**src/rtl/init_sbox_fill.sv**
```systemverilog
`default_nettype none
// ============================================================================
//  Module      : init_sbox_fill
//  Description : ARC4 initialisation stage. On one accepted start request it
//                writes the identity permutation S[i] = i into the 256-entry
//                S-box memory, one entry per clock, then parks in DONE.
//                Optional build macro INIT_REARM_EN: DONE lasts one cycle and
//                the block returns to IDLE, ready for a new start request.
//                Without it, DONE is held until rst_n is asserted.
//  Revision    : 1.0 - initial release
// ============================================================================
module init_sbox_fill (
    input  logic       clk,
    input  logic       rst_n,
    input  logic       en,
    output logic       rdy,
    output logic [7:0] addr,
    output logic [7:0] wrdata,
    output logic       wren
);

    typedef enum logic [1:0] {
        S_IDLE  = 2'd0,
        S_WRITE = 2'd1,
        S_DONE  = 2'd2
    } state_t;

    localparam logic [7:0] C_LAST_ADDR = 8'd255;

    state_t     r_state;
    state_t     w_state_nxt;
    logic [7:0] r_addr;
    logic [7:0] w_addr_nxt;

    // State and address registers; reset parks on the idle S[0]=0 write.
    always_ff @(posedge clk or negedge rst_n) begin
        if (!rst_n) begin
            r_state <= S_IDLE;
            r_addr  <= 8'd0;
        end else begin
            r_state <= w_state_nxt;
            r_addr  <= w_addr_nxt;
        end
    end

    // Next-state and next-address decode; the counter saturates at 255.
    always_comb begin
        w_state_nxt = r_state;
        w_addr_nxt  = r_addr;
        case (r_state)
            S_IDLE: begin
                // S[0]=0 is written during the accepting cycle itself.
                if (en) begin
                    w_state_nxt = S_WRITE;
                    w_addr_nxt  = 8'd1;
                end else begin
                    w_addr_nxt  = 8'd0;
                end
            end
            S_WRITE: begin
                if (r_addr == C_LAST_ADDR) begin
                    w_state_nxt = S_DONE;
                    w_addr_nxt  = C_LAST_ADDR;
                end else begin
                    w_addr_nxt  = r_addr + 8'd1;
                end
            end
            S_DONE: begin
`ifdef INIT_REARM_EN
                w_state_nxt = S_IDLE;
                w_addr_nxt  = 8'd0;
`else
                w_state_nxt = S_DONE;
                w_addr_nxt  = C_LAST_ADDR;
`endif
            end
            default: begin
                w_state_nxt = S_IDLE;
                w_addr_nxt  = 8'd0;
            end
        endcase
    end

    // Outputs decode from registered state only; en never reaches them.
    always_comb begin
        rdy    = (r_state == S_IDLE);
        wren   = (r_state == S_IDLE) || (r_state == S_WRITE);
        addr   = r_addr;
        wrdata = r_addr;
    end

endmodule
`default_nettype wire

```
**config.mk**
```make
export PLATFORM = asap7
export DESIGN_NAME = init_sbox_fill
export DESIGN_NICKNAME = d
export VERILOG_FILES = /design/src/rtl/init_sbox_fill.sv
export SDC_FILE = /design/constraint.sdc
export NUM_CORES = 1
export LEC_CHECK = 0
export ABC_CLOCK_PERIOD_IN_PS = 320
export BUFFER_PORTS_ARGS = -buffer_cell BUFx3_ASAP7_75t_R
export CORE_MARGIN = 1.2
export CORE_UTILIZATION = 55
export CORNER = TC
export CTS_BUF_LIST = BUFx16f_ASAP7_75t_R
export CTS_CLUSTER_SIZE = 30
export DETAILED_ROUTE_END_ITERATION = 10
export PLACE_DENSITY = 0.84
export RECOVER_POWER = 25
export SETUP_SLACK_MARGIN = 20.0
export SLEW_MARGIN = 20
export SYNTH_ARGS = -nofsm -noshare
export SYNTH_HDL_FRONTEND = slang
export SYNTH_SLANG_ARGS = --single-unit
```
**constraint.sdc**
```tcl
# times in ps, capacitances in fF
create_clock -name clk -period 320 [get_ports clk]
set_input_delay 16 -clock clk [delete_from_list [all_inputs] [get_ports clk]]
set_output_delay 16 -clock clk [all_outputs]
set_load 5 [all_outputs]
```
### Word level (Yosys, flattened, before mapping)

Index checks and enable logic that the tools add are counted.

* add/sub/neg operators: 1
* equality and inequality tests: 5
* mux-type cells: 6
* reductions and logical operators: 3

Operators with widths (count)
* $pmux 8 s3: 1
* $add 8x1->8 const B: 1
* $eq 8x8->1 const B: 1
* $mux 8: 1
* $pmux 2 s3: 1
* $mux 2: 2
* $ne 2x2->1 const B: 2
* $eq 2x1->1 const B: 1
* $eq 2x2->1 const B: 1
* $logic_not 2->1: 1
* $reduce_and 2->1: 1
* $logic_or 1x1->1: 1
* $mux 1: 1

* bits in registers: 10
* bits of input ports: 3
* output and inout port bits: 18
* logic and storage cells: 17

### Logic depth before layout (Yosys ltp)

Gate-level depths: netlist of the first run.

* depth after elaboration: 3
* mapped depth: 4
* gate-level depth less buffers: 3

### Least setup slack after synthesis of the first run

Ideal clock, no wire load.

* path kind: register to register
* from: reg r_addr[0] (netlist: addr[0])
* to: reg r_state[0]
* library setup time: 8.4 ps
* arrival: 206.7 ps
* required time: 311.6 ps
* path slack: 104.9 ps
* cell stages (with the launch flop): 5
* buffers on the path: 1
* period minus slack after synthesis: 215.1 ps
* cell sequence: DFFASRHQNx1 > OR4x1 > BUFx6f > OR3x1 > OA211x2

* longest elaborated chain between the ends: 3

Ends and longest elaborated chain
* start: declaration: RTL line 32 `logic [7:0] r_addr;`
* start signal: assignment: RTL line 42 `r_addr <= w_addr_nxt;`
* $eq 8x8->1: RTL line 61 `if (r_addr == C_LAST_ADDR) begin`
* $ne 2x2->1 (no source line)
* $reduce_and 2->1 (no source line)
* end signal: assignment: RTL line 41 `r_state <= w_state_nxt;`
* end: declaration: RTL line 30 `state_t r_state;`

No other way between the ends.
A chain may end at the register's enable or synchronous reset.

### Worst setup path in the final report of the first run

* from: reg r_addr[1] (netlist: addr[1])
* to: reg r_state[0]

The elaborated chain is that of the path after synthesis.

==> key figures, run 1 <==
Status
  – Status: finished clean

Clocking
  – Post-cts resize count: 0
  – Number of H-tree levels: 1
  – Hold-fix buffers, CTS: 2
  – Clock slew at reported path FFs: about 8 ps
  – Longest Clk Path Bufs: 2
  – CTS tree: built
  – Clock root cell: BUFx16f
  – Cts bufs inserted: 3
  – Worst skew pair latency: ~35 ps
  – Post-CTS setup buffers: 0
  – CTS Sinks: 10

Worst setup path
  – CP Capture Point: r_state[0]
  – Crit path max fanout: 10
  – Critical-path cell list: OR4x1 > OR3x1 > OA211x2
  – Worst R2R Setup Slack: 75 ps
  – CP max-delay cell: OR4x1
  – WP data arrival: approximately 270 ps
  – Crit Path Class: reg2reg
  – Origin of the worst setup path: addr[1]
  – CP Launch Type: flop
  – Critical Path Max Stage Delay: 82 ps
  – Kind of end point of the critical path: flop
  – R2R Path End: r_state[0]
  – WP data required: 349 ps
  – RR Startpoint: addr[1]
  – Worst reg2reg path depth: 3

Layout
  – Commonest non-fill, non-tap cell in the layout: BUFx3
  – Ant diodes: 0
  – Layout cell share with drive strength beyond 1: a little over two fifths
  – Nets@finish: 97
  – End-of-flow core utilization: 83.1%
  – Area growth, synth to finish: 34.9%
  – Commonest non-fill, non-tap cells in the layout: BUFx3 (19), INVx1 (10), DFFASRHQNx1 (10), TIEHIx1 (10), AO21x1 (5)

STA
  – Fmax: 4080 MHz
  – Worst-Margin Slew: 103 ps
  – RSZ-0062 raised after global routing: no
  – Min Tclk post-route: 245 ps
  – Final setup violation count: 0
  – Max transition margin: 67.7%
  – Hold Fails Final Rpt: 0
  – Worst Skew: 1.03 ps
  – Fin. max-slew vios: 0
  – Setup TNS: 0 ps
  – Tcrit/Tclk final: 76.6%

Detailed routing
  – DRT antenna net count: 0
  – Vias per Instance: 5.79
  – Drt drc: 0
  – M3 wire len: 98 microns
  – Vias post-DR: 700
  – M4 wire length: roughly 19 microns
  – Final wirelength: 194 microns
  – DRT Pass-1 Iters: 4
  – DRT iter0 DRCs: 8
  – DRT M2 WL: roughly 66 microns
  – Routed len/inst: 1.60 microns

Global route
  – Total track usage: 5.92%
  – Vias in the first global route: about 670
  – GR Overflow Total: 0
  – Largest net degree at the start of global routing: 11
  – First-pass GRT wire length: between 300 and 400 microns

Floorplanning
  – Die X-Extent: 6.54 microns
  – Rows: 14
  – Die ar.: 42.8 sq um
  – Num ports: 21
  – Core region area: ~15 sq um
  – Starting Density: 61.6%
  – Die height: 6.54 microns

Pwr
  – P per Cell Area: 26000 mW/mm^2
  – Peak VDD IR: 7.79 mV
  – Leakage: 9.74 nW

Synthesis
  – Most area-hungry cell type in the Yosys netlist: DFFASRHQNx1
  – Mapped Avg Cell Area: around 0.14 sq um
  – Syn Std Cell Area: about 9.4 sq um
  – Synth area leaders: DFFASRHQNx1 (40%), AO31x2 (7.4%), BUFx2 (6.2%)
  – Yosys warns: 1
  – Sequential fraction of the synthesis area: between 40% and 50%
  – Share of the synthesized area in the top cell type: about two fifths
  – Synth Instances: 68
  – Seq cells post-synth: 10
  – Distinct cell type count after synthesis: 24

Placement
  – Post-DP HPWL: 142 microns
  – Final Wtd Congestion: 0.496
  – Port Buf Inserts: 20

Min path
  – HP Class: in2reg
  – Hold wc startpoint: en

Job
  – Maxcap violations: 0
==> critical path, delay by kind of cell, from the launching register on <==
| family | cells | cell delay [ps] |
|---|---|---|
| DFF | 1 | 78 |
| and+or+nand+nor | 2 | 123 |
| AOI/OAI and AO/OA | 1 | 35 |
==> report_power, final <==
part           total, mW  internal (mW)  switching, mW
Sequential        0.0782         0.0558         0.0224
Combinational      0.167         0.0742         0.0933
Clock             0.0848         0.0654         0.0194
Total              0.331          0.195          0.135
==> flip-flops by register name (all words and copies together) (netlist names) <==
signal   cells
addr         8
r_state      2
==> worst min path at each step <==
stage                     cells past startpoint  slack (ps)    endpoint
after floorplan                               0          -5     addr[0]
after global placement                        1          14     addr[7]
after detailed placement                      1          14     addr[7]
after CTS                                     3          13     addr[7]
after global routing                          2          14  r_state[0]
final                                         2          14  r_state[0]
==> cells by family after synthesis <==
| kind of cell | Yosys count | share of synthesized area [%] |
|---|---|---|
| xor+xnor | 2 | 3.40 |
| simple gates | 17 | 17.3 |
| other cells | 1 | 0.464 |
| flops | 10 | 40.2 |
| compound gates | 18 | 25.3 |
| buf+inv | 20 | 13.3 |
==> cells in the mapped netlist <==
cell type,count
OR3x1,2
INVx1,10
AO21x1,5
BUFx6f,1
OA22x2,1
OR4x1,3
NAND2x1,2
BUFx3,1
NOR3x1,1
BUFx2,8
OA21x2,2
AO31x2,3
OAI22x1,2
DFFASRHQNx1,10
OR2x2,1
AND2x2,3
TIEHIx1,1
NOR2x1,3
AO221x1,1
XNOR2x2,2
OR5x1,1
OA211x2,1
OAI21x1,3
AND3x1,1
==> stage by stage <==
| stage | power (mW) | instances | setup slack (ps) | cell area (sq um) | hold WS (ps) |
|---|---|---|---|---|---|
| CTS | 0.332 | 121 | 74.9 | 12.7 | 13.4 |
| detailed placement | 0.246 | 115 | 74.9 | 11.6 | 14.2 |
| global route | 0.339 | 121 | 70.3 | 12.7 | 14.3 |
| global placement | 0.243 | 115 | 80.1 | 11.6 | 13.9 |
| floorplan | 0.211 | 77 | 105 | 9.83 | -5.16 |
| finish | 0.331 | 121 | 74.9 | 12.7 | 14.2 |
==> layout make-up <==
cell class,instances,area [sq um]
well taps,28,0.816
repair buffers,22,1.88
multi-input cells,37,4.34
fillers,71,2.58
tie cells,10,0.437
clock buffers,3,0.962
clock inverters,1,0.0583
flip-flops and latches,10,3.79
inverters,10,0.437
==> layer usage <==
metal | up-vias | track usage [%] | part of all wire, %
M5 | 0 | 3.69 | 4.6
M6 | 0 | 0 | 0
M4 | 14 | 1.70 | 9.8
M7 | - | 0 | 0
M2 | 381 | 11.6 | 34
M1 | 262 | - | -
M3 | 43 | 11.9 | 51
(Power assumes the default switching activity.)
==> inputs of run 2 (changes only) <==
Settings changed: ABC_CLOCK_PERIOD_IN_PS 320 to 250, CORE_UTILIZATION 55 to 51, PLACE_DENSITY 0.84 to 0.79.
Clock period 320 ps to 250 ps, I/O delays scaled along.
==> key figures, run 2 (synthesized netlist as in run 1, its figures left out) <==
Status
  – Status: finished clean (unchanged)

Floorplanning
  – Die height: 6.70 microns (was 6.54 microns)
  – Die X-Extent: 6.70 microns (was 6.54 microns)
  – Rows: 15 (was 14)
  – Starting Density: 55.3% (was 61.6%)
  – Core region area: 17.1 sq um (was 15.3 sq um)
  – Num ports: 21 (unchanged)
  – Die ar.: 44.9 sq um (was 42.8 sq um)

Worst setup path
  – Family with the most delay on the worst path: simple AND/OR/NAND/NOR gates (unchanged)
  – Buf+Inv Stages, Crit Path: 0 (unchanged)
  – Crit Path Class: reg2reg (unchanged)
  – CP Launch Type: flop (unchanged)
  – CP max-delay cell: OR4x1 (unchanged)
  – WP data arrival: 252 ps (was 274 ps)
  – Kind of end point of the critical path: flop (unchanged)
  – Critical-path cell list: OR4x1 > OR3x1 > OA211x2 (unchanged)
  – WP data required: 279 ps (was 349 ps)
  – Critical Path Max Stage Delay: 79 ps (was 82 ps)
  – Crit path max fanout: 10 (unchanged)

Pwr
  – Sequential Power Share: 19.0% (was 23.7%)
  – P_int: 0.267 mW (was 0.195 mW)
  – Leakage: 10.4 nW (was 9.74 nW)
  – Sw Share: 39.7% (was 40.9%)
  – Clk network pwr share: 24.3% (was 25.7%)
  – P per Cell Area: 33300 mW/mm^2 (was 26000 mW/mm^2)
  – NetSw: 0.176 mW (was 0.135 mW)
  – Peak VDD IR: 12.9 mV (was 7.79 mV)
  – Combinational power share: 56.6% (was 50.7%)
  – Final total power: 0.443 mW (was 0.331 mW)

Placement
  – Port Buf Inserts: 20 (unchanged)
  – Placed cells: 123 (was 115)
  – Final Wtd Congestion: 0.478 (was 0.496)
  – Post-DP HPWL: 133 microns (was 142 microns)
  – Post-DP Area: 12.2 sq um (was 11.6 sq um)
  – Pre-CTS setup slack: 30.8 ps (was 74.9 ps)

STA
  – Min Tclk post-route: 224 ps (was 245 ps)
  – Hold Fails Final Rpt: 0 (unchanged)
  – Fin. max-slew vios: 0 (unchanged)
  – Setup TNS: 0 ps (unchanged)
  – Worst Skew: 0.998 ps (was 1.03 ps)
  – Final setup violation count: 0 (unchanged)
  – Worst-Margin Slew: 105 ps (was 103 ps)
  – Fmax: 4470 MHz (was 4080 MHz)
  – Tcrit/Tclk final: 89.4% (was 76.6%)
  – Max transition margin: 67.3% (was 67.7%)
  – RSZ-0062 raised after global routing: no (unchanged)
  – Final WS setup: 26.5 ps (was 74.9 ps)
  – Hold WS: 11.5 ps (was 14.2 ps)

Detailed routing
  – DRT iter0 DRCs: 18 (was 8)
  – Vias post-DR: 725 (was 700)
  – Vias per Instance: 5.62 (was 5.79)
  – Final wirelength: 184 microns (was 194 microns)
  – Routed len/inst: 1.43 microns (was 1.60 microns)
  – DRT Pass-1 Iters: 2 (was 4)
  – DRT antenna net count: 0 (unchanged)
  – Drt drc: 0 (unchanged)

Global route
  – Total track usage: 5.41% (was 5.92%)
  – Vias in the first global route: 697 (was 671)
  – First-pass GRT wire length: 301 microns (was 312 microns)
  – GR Overflow Total: 0 (unchanged)
  – Largest net degree at the start of global routing: 11 (unchanged)

Layout
  – Ant diodes: 0 (unchanged)
  – Area growth, synth to finish: 41.1% (was 34.9%)
  – Multi-input logic area: 4.34 sq um (unchanged)
  – Commonest non-fill, non-tap cell in the layout: BUFx3 (unchanged)
  – Seq. cell area: 3.79 sq um (unchanged)
  – Filler cell count: 88 (was 71)
  – Nets@finish: 103 (was 97)
  – Largest register FFs: 8 (unchanged)
  – Layout cell share with drive strength beyond 1: 45.5% (was 41.9%)
  – Finished Layout Cells: 129 (was 121)
  – Post-route design area: 13.3 sq um (was 12.7 sq um)
  – Commonest non-fill, non-tap cells in the layout: BUFx3 (25), INVx1 (10), DFFASRHQNx1 (10), TIEHIx1 (10), AO21x1 (5) (was BUFx3 (19), INVx1 (10), DFFASRHQNx1 (10), TIEHIx1 (10), AO21x1 (5))
  – End-of-flow core utilization: 78.0% (was 83.1%)

Job
  – Maxcap violations: 0 (unchanged)

Clocking
  – Post-CTS setup buffers: 0 (unchanged)
  – Post-cts resize count: 0 (unchanged)
  – CTS Sinks: 10 (unchanged)
  – Hold-fix buffers, CTS: 2 (unchanged)
  – Clock root cell: BUFx16f (unchanged)
  – Number of H-tree levels: 1 (unchanged)
  – CTS tree: built (unchanged)
  – Longest Clk Path Bufs: 2 (unchanged)
  – Cts bufs inserted: 3 (unchanged)
  – Worst skew pair latency: 34 ps (was 35 ps)
  – Clock slew at reported path FFs: 8 ps (about the same)

Min path
  – HP Class: in2async (was in2reg)
[run 2: cell count changes in the layout (fill, tap and decap cells not counted), sizes merged]
cell  before  now
BUF       25   31
[run 2: worst paths after layout]
| check | startpoint | slack (ps) | cells after the start | to |
|---|---|---|---|---|
| worst min register to register | addr[4] | 89 | 2 | addr[4] |
| worst max-delay path | addr[0] | 26 | 3 | r_state[0] |
| worst max register to register | addr[0] | 26 | 3 | r_state[0] |
| worst min-delay path | rst_n | 11 | 3 | addr[1] |
| min in group clk | en | 12 | 2 | r_state[0] |
| max in group asynchronous | rst_n | 226 | 3 | addr[6] |
[run 2: layer usage]
| metal | share of wire, % | track usage, % | wire, microns |
|---|---|---|---|
| M5 | 3.8 | 2.00 | 7 |
| M3 | 52 | 12.1 | 96 |
| M4 | 11 | 2.23 | 21 |
| M6 | 0 | 0 | 0 |
| M2 | 32 | 9.97 | 59 |
| M7 | 0 | 0 | 0 |
[run 2: tightest hold or removal path, stage by stage]
cell,delay (ps)
BUFx2,13
BUFx2,15
BUFx2,31
[run 2: final cells by class]
type,instances,share of cell area [%]
multi-input combinational,37,32.6
sequential,10,28.5
timing repair buffer,28,18.1
clock buffer,3,7.23
tap,30,6.57
inverter,10,3.29
tie,10,3.29
clock inverter,1,0.438
[run 2: power by group through the flow]
| stage | logic [mW] | registers (mW) | clock network [mW] |
|---|---|---|---|
| 5_1_grt | 0.260 | 0.0858 | 0.111 |
| 4_1_cts | 0.252 | 0.0844 | 0.108 |
| 6_report | 0.251 | 0.0843 | 0.108 |
| 2_1_floorplan | 0.174 | 0.0964 | 0 |
| 3_5_place_dp | 0.249 | 0.0849 | 0 |
| 3_3_place_gp | 0.249 | 0.0844 | 0 |
==> inputs of run 3 (changes only) <==
Settings changed: ABC_AREA set to 1, ABC_CLOCK_PERIOD_IN_PS 250 to unset, CTS_CLUSTER_SIZE 30 to unset.
==> key figures, run 3 <==
Clocking
  – Longest Clk Path Bufs: 2 (unchanged)
  – Worst skew pair latency: 35 ps (was 34 ps)
  – Number of H-tree levels: 1 (unchanged)
  – CTS Sinks: 10 (unchanged)
  – Hold-fix buffers, CTS: 2 (unchanged)
  – Post-cts resize count: 0 (unchanged)
  – Post-CTS setup buffers: 0 (unchanged)
  – Clock slew at reported path FFs: 8 ps (about the same)
  – CTS tree: built (unchanged)
  – Clock root cell: BUFx16f (unchanged)
  – Cts bufs inserted: 3 (unchanged)

STA
  – Final setup violation count: 0 (unchanged)
  – Worst Skew: 1.03 ps (was 0.998 ps)
  – Fmax: 4670 MHz (was 4470 MHz)
  – RSZ-0062 raised after global routing: no (unchanged)
  – Min Tclk post-route: 214 ps (was 224 ps)
  – Max transition margin: 76.8% (was 67.3%)
  – Worst-Margin Slew: 74.2 ps (was 105 ps)
  – Final WS setup: 35.8 ps (was 26.5 ps)
  – Fin. max-slew vios: 0 (unchanged)
  – Tcrit/Tclk final: 85.7% (was 89.4%)
  – Hold Fails Final Rpt: 0 (unchanged)
  – Setup TNS: 0 ps (unchanged)

Detailed routing
  – Vias per Instance: 5.10 (was 5.62)
  – DRT iter0 DRCs: 18 (unchanged)
  – DRT Pass-1 Iters: 2 (unchanged)
  – Final wirelength: 168 microns (was 184 microns)
  – Routed len/inst: 1.28 microns (was 1.43 microns)
  – DRT antenna net count: 0 (unchanged)
  – Drt drc: 0 (unchanged)
  – Vias post-DR: 668 (was 725)

Floorplanning
  – Die height: 6.78 microns (was 6.70 microns)
  – Rows: 15 (unchanged)
  – Die X-Extent: 6.78 microns (was 6.70 microns)
  – Die ar.: 46.0 sq um (was 44.9 sq um)
  – Num ports: 21 (unchanged)
  – Starting Density: 56.0% (was 55.3%)
  – Core region area: 17.5 sq um (was 17.1 sq um)

Synthesis
  – Distinct cell type count after synthesis: 18 (was 24)
  – Synth area leaders: DFFASRHQNx1 (39%), AOI21x1 (11%), BUFx2 (6.0%) (was DFFASRHQNx1 (40%), AO31x2 (7.4%), BUFx2 (6.2%))
  – Syn Std Cell Area: 9.80 sq um (was 9.43 sq um)
  – Mapped Avg Cell Area: 0.132 sq um (was 0.139 sq um)
  – Yosys warns: 1 (unchanged)
  – Main synth FF type: DFFASRHQNx1 (unchanged)
  – Most common cell in the netlist: DFFASRHQNx1
  – Post-synth ARST share: 100% (unchanged)
  – Top cells by instance count after synthesis: DFFASRHQNx1 (10), AOI21x1 (9), INVx1 (9) (was DFFASRHQNx1 (10), INVx1 (10), BUFx2 (8))
  – Synth Instances: 74 (was 68)
  – Share of the synthesized area in the top cell type: 38.7% (was 40.2%)
  – Sequential fraction of the synthesis area: 38.7% (was 40.2%)
  – Seq cells post-synth: 10 (unchanged)
  – Most area-hungry cell type in the Yosys netlist: DFFASRHQNx1 (unchanged)

Worst setup path
  – Crit Path Class: reg2reg (unchanged)
  – Crit path max fanout: 6 (was 10)
  – CP max-delay cell: DFFASRHQNx1 (was OR4x1)
  – Family with the most delay on the worst path: simple AND/OR/NAND/NOR gates (unchanged)
  – Kind of end point of the critical path: flop (unchanged)
  – Buf+Inv Stages, Crit Path: 1 (was 0)
  – WP data required: 262 ps (was 279 ps)
  – WP data arrival: 227 ps (was 252 ps)
  – Critical Path Max Stage Delay: 76 ps (was 79 ps)
  – CP Launch Type: flop (unchanged)
  – Most used cell, CP: NAND2x1
  – Critical-path cell list: NOR2x2 > NAND2x2 > INVx4 > NAND2x1 > NAND2x1 > AOI21x1 (was OR4x1 > OR3x1 > OA211x2)

Layout
  – Largest register FFs: 8 (unchanged)
  – Layout cell share with drive strength beyond 1: 45.5% (about the same)
  – Filler cell count: 97 (was 88)
  – Ant diodes: 0 (unchanged)
  – Post-route design area: 13.4 sq um (was 13.3 sq um)
  – Commonest non-fill, non-tap cell in the layout: BUFx3 (unchanged)
  – Finished Layout Cells: 131 (was 129)
  – Area growth, synth to finish: 36.9% (was 41.1%)
  – Commonest non-fill, non-tap cells in the layout: BUFx3 (20), DFFASRHQNx1 (10), TIEHIx1 (10), INVx1 (9), AOI21x1 (9) (was BUFx3 (25), INVx1 (10), DFFASRHQNx1 (10), TIEHIx1 (10), AO21x1 (5))
  – Nets@finish: 106 (was 103)

Pwr
  – Peak VDD IR: 13.1 mV (was 12.9 mV)
  – Leakage: 10.6 nW (was 10.4 nW)
  – P per Cell Area: 36600 mW/mm^2 (was 33300 mW/mm^2)

Placement
  – Placed cells: 126 (was 123)
  – Post-DP HPWL: 135 microns (was 133 microns)
  – Final Wtd Congestion: 0.487 (was 0.478)
  – Post-DP Area: 12.3 sq um (was 12.2 sq um)
  – Port Buf Inserts: 20 (unchanged)
  – Pre-CTS setup slack: 34.9 ps (was 30.8 ps)

Global route
  – GR Overflow Total: 0 (unchanged)
  – Largest net degree at the start of global routing: 11 (unchanged)
  – Vias in the first global route: 666 (was 697)
  – Total track usage: 5.10% (was 5.41%)
  – First-pass GRT wire length: 283 microns (was 301 microns)

Min path
  – HP Class: in2reg (was in2async)

Job
  – Maxcap violations: 0 (unchanged)

Status
  – Status: finished clean (unchanged)
## run 3: changes by cell type in the layout (fill, tap and decap cells not counted), sizes merged, moves of 2 or more
cell and delta:
NOR2 +6, AOI21 +9, BUF -5, OAI22 -2, AND3 +2, OR4 -3, NAND2 +5, AO31 -3
OR3 -2, XNOR2 -2, INV +2, AO21 -2, XOR2 +2
## run 3: per-stage QoR
step	total power, mW	utilization, %	hold WS [ps]
6_report	0.491	76.7	0.367
2_1_floorplan	0.326	-	-8.66
4_1_cts	0.494	76.8	0.272
5_1_grt	0.508	76.7	1.84
3_5_place_dp	0.388	70.4	10.8
3_3_place_gp	0.386	70.4	10.5
## run 3: power by group
part	switching (mW)	leakage (nW)	total (mW)	internal, mW
Combinational	0.175	7.49	0.281	0.106
Sequential	0.0276	1.61	0.105	0.0771
Clock	0.0221	1.53	0.105	0.0827
## run 3: cell type report
cell class	instances	area [sq um]	share of cell area, %
tap	30	0.875	6.52
multi-input combinational	42	4.65	34.7
sequential	10	3.79	28.3
tie	10	0.437	3.26
timing repair buffer	23	1.97	14.7
inverter	13	0.729	5.43
clock buffer	3	0.962	7.17
## run 3: kinds of logic (layout without fill, tap and decap cells)
logic type             Yosys count  count (layout)  share of synthesized area [%]
AND/OR/NAND/NOR                 23              23                           24.7
buffers and inverters           21              39                           13.4
AO/OA/AOI/OAI                   17              17                           19.5
flip-flops                      10              10                           38.7
XOR/XNOR                         2               2                           3.27
other                            1              10                          0.446
## run 3: path summary, 6_finish.rpt
path	from	end	slack [ps]	depth (start not counted)
min in group asynchronous	rst_n	addr[1]	11	3
max	addr[0]	addr[5]	36	6
min reg2reg	addr[5]	addr[5]	82	3
max in group asynchronous	rst_n	addr[6]	227	3
max reg2reg	addr[0]	addr[5]	36	6
min	en	addr[0]	0.4	3
## run 3: worst register-to-register path: stages (launching register included)
cell and delay, ps:
DFFASRHQNx1 76, NOR2x2 29, NAND2x2 29, INVx4 18
NAND2x1 15, NAND2x1 12, AOI21x1 13
## run 3: routing by layer
| metal | track usage [%] | share of wire (%) | wire, microns | vias to the layer above |
|---|---|---|---|---|
| M1 | - | - | - | 264 |
| M2 | 10.8 | 38 | 63 | 357 |
| M7 | 0 | 0 | 0 | - |
| M5 | 2.17 | 3.0 | 5 | 0 |
| M4 | 3.07 | 13 | 22 | 13 |
| M6 | 0 | 0 | 0 | 0 |
| M3 | 9.10 | 45 | 76 | 34 |
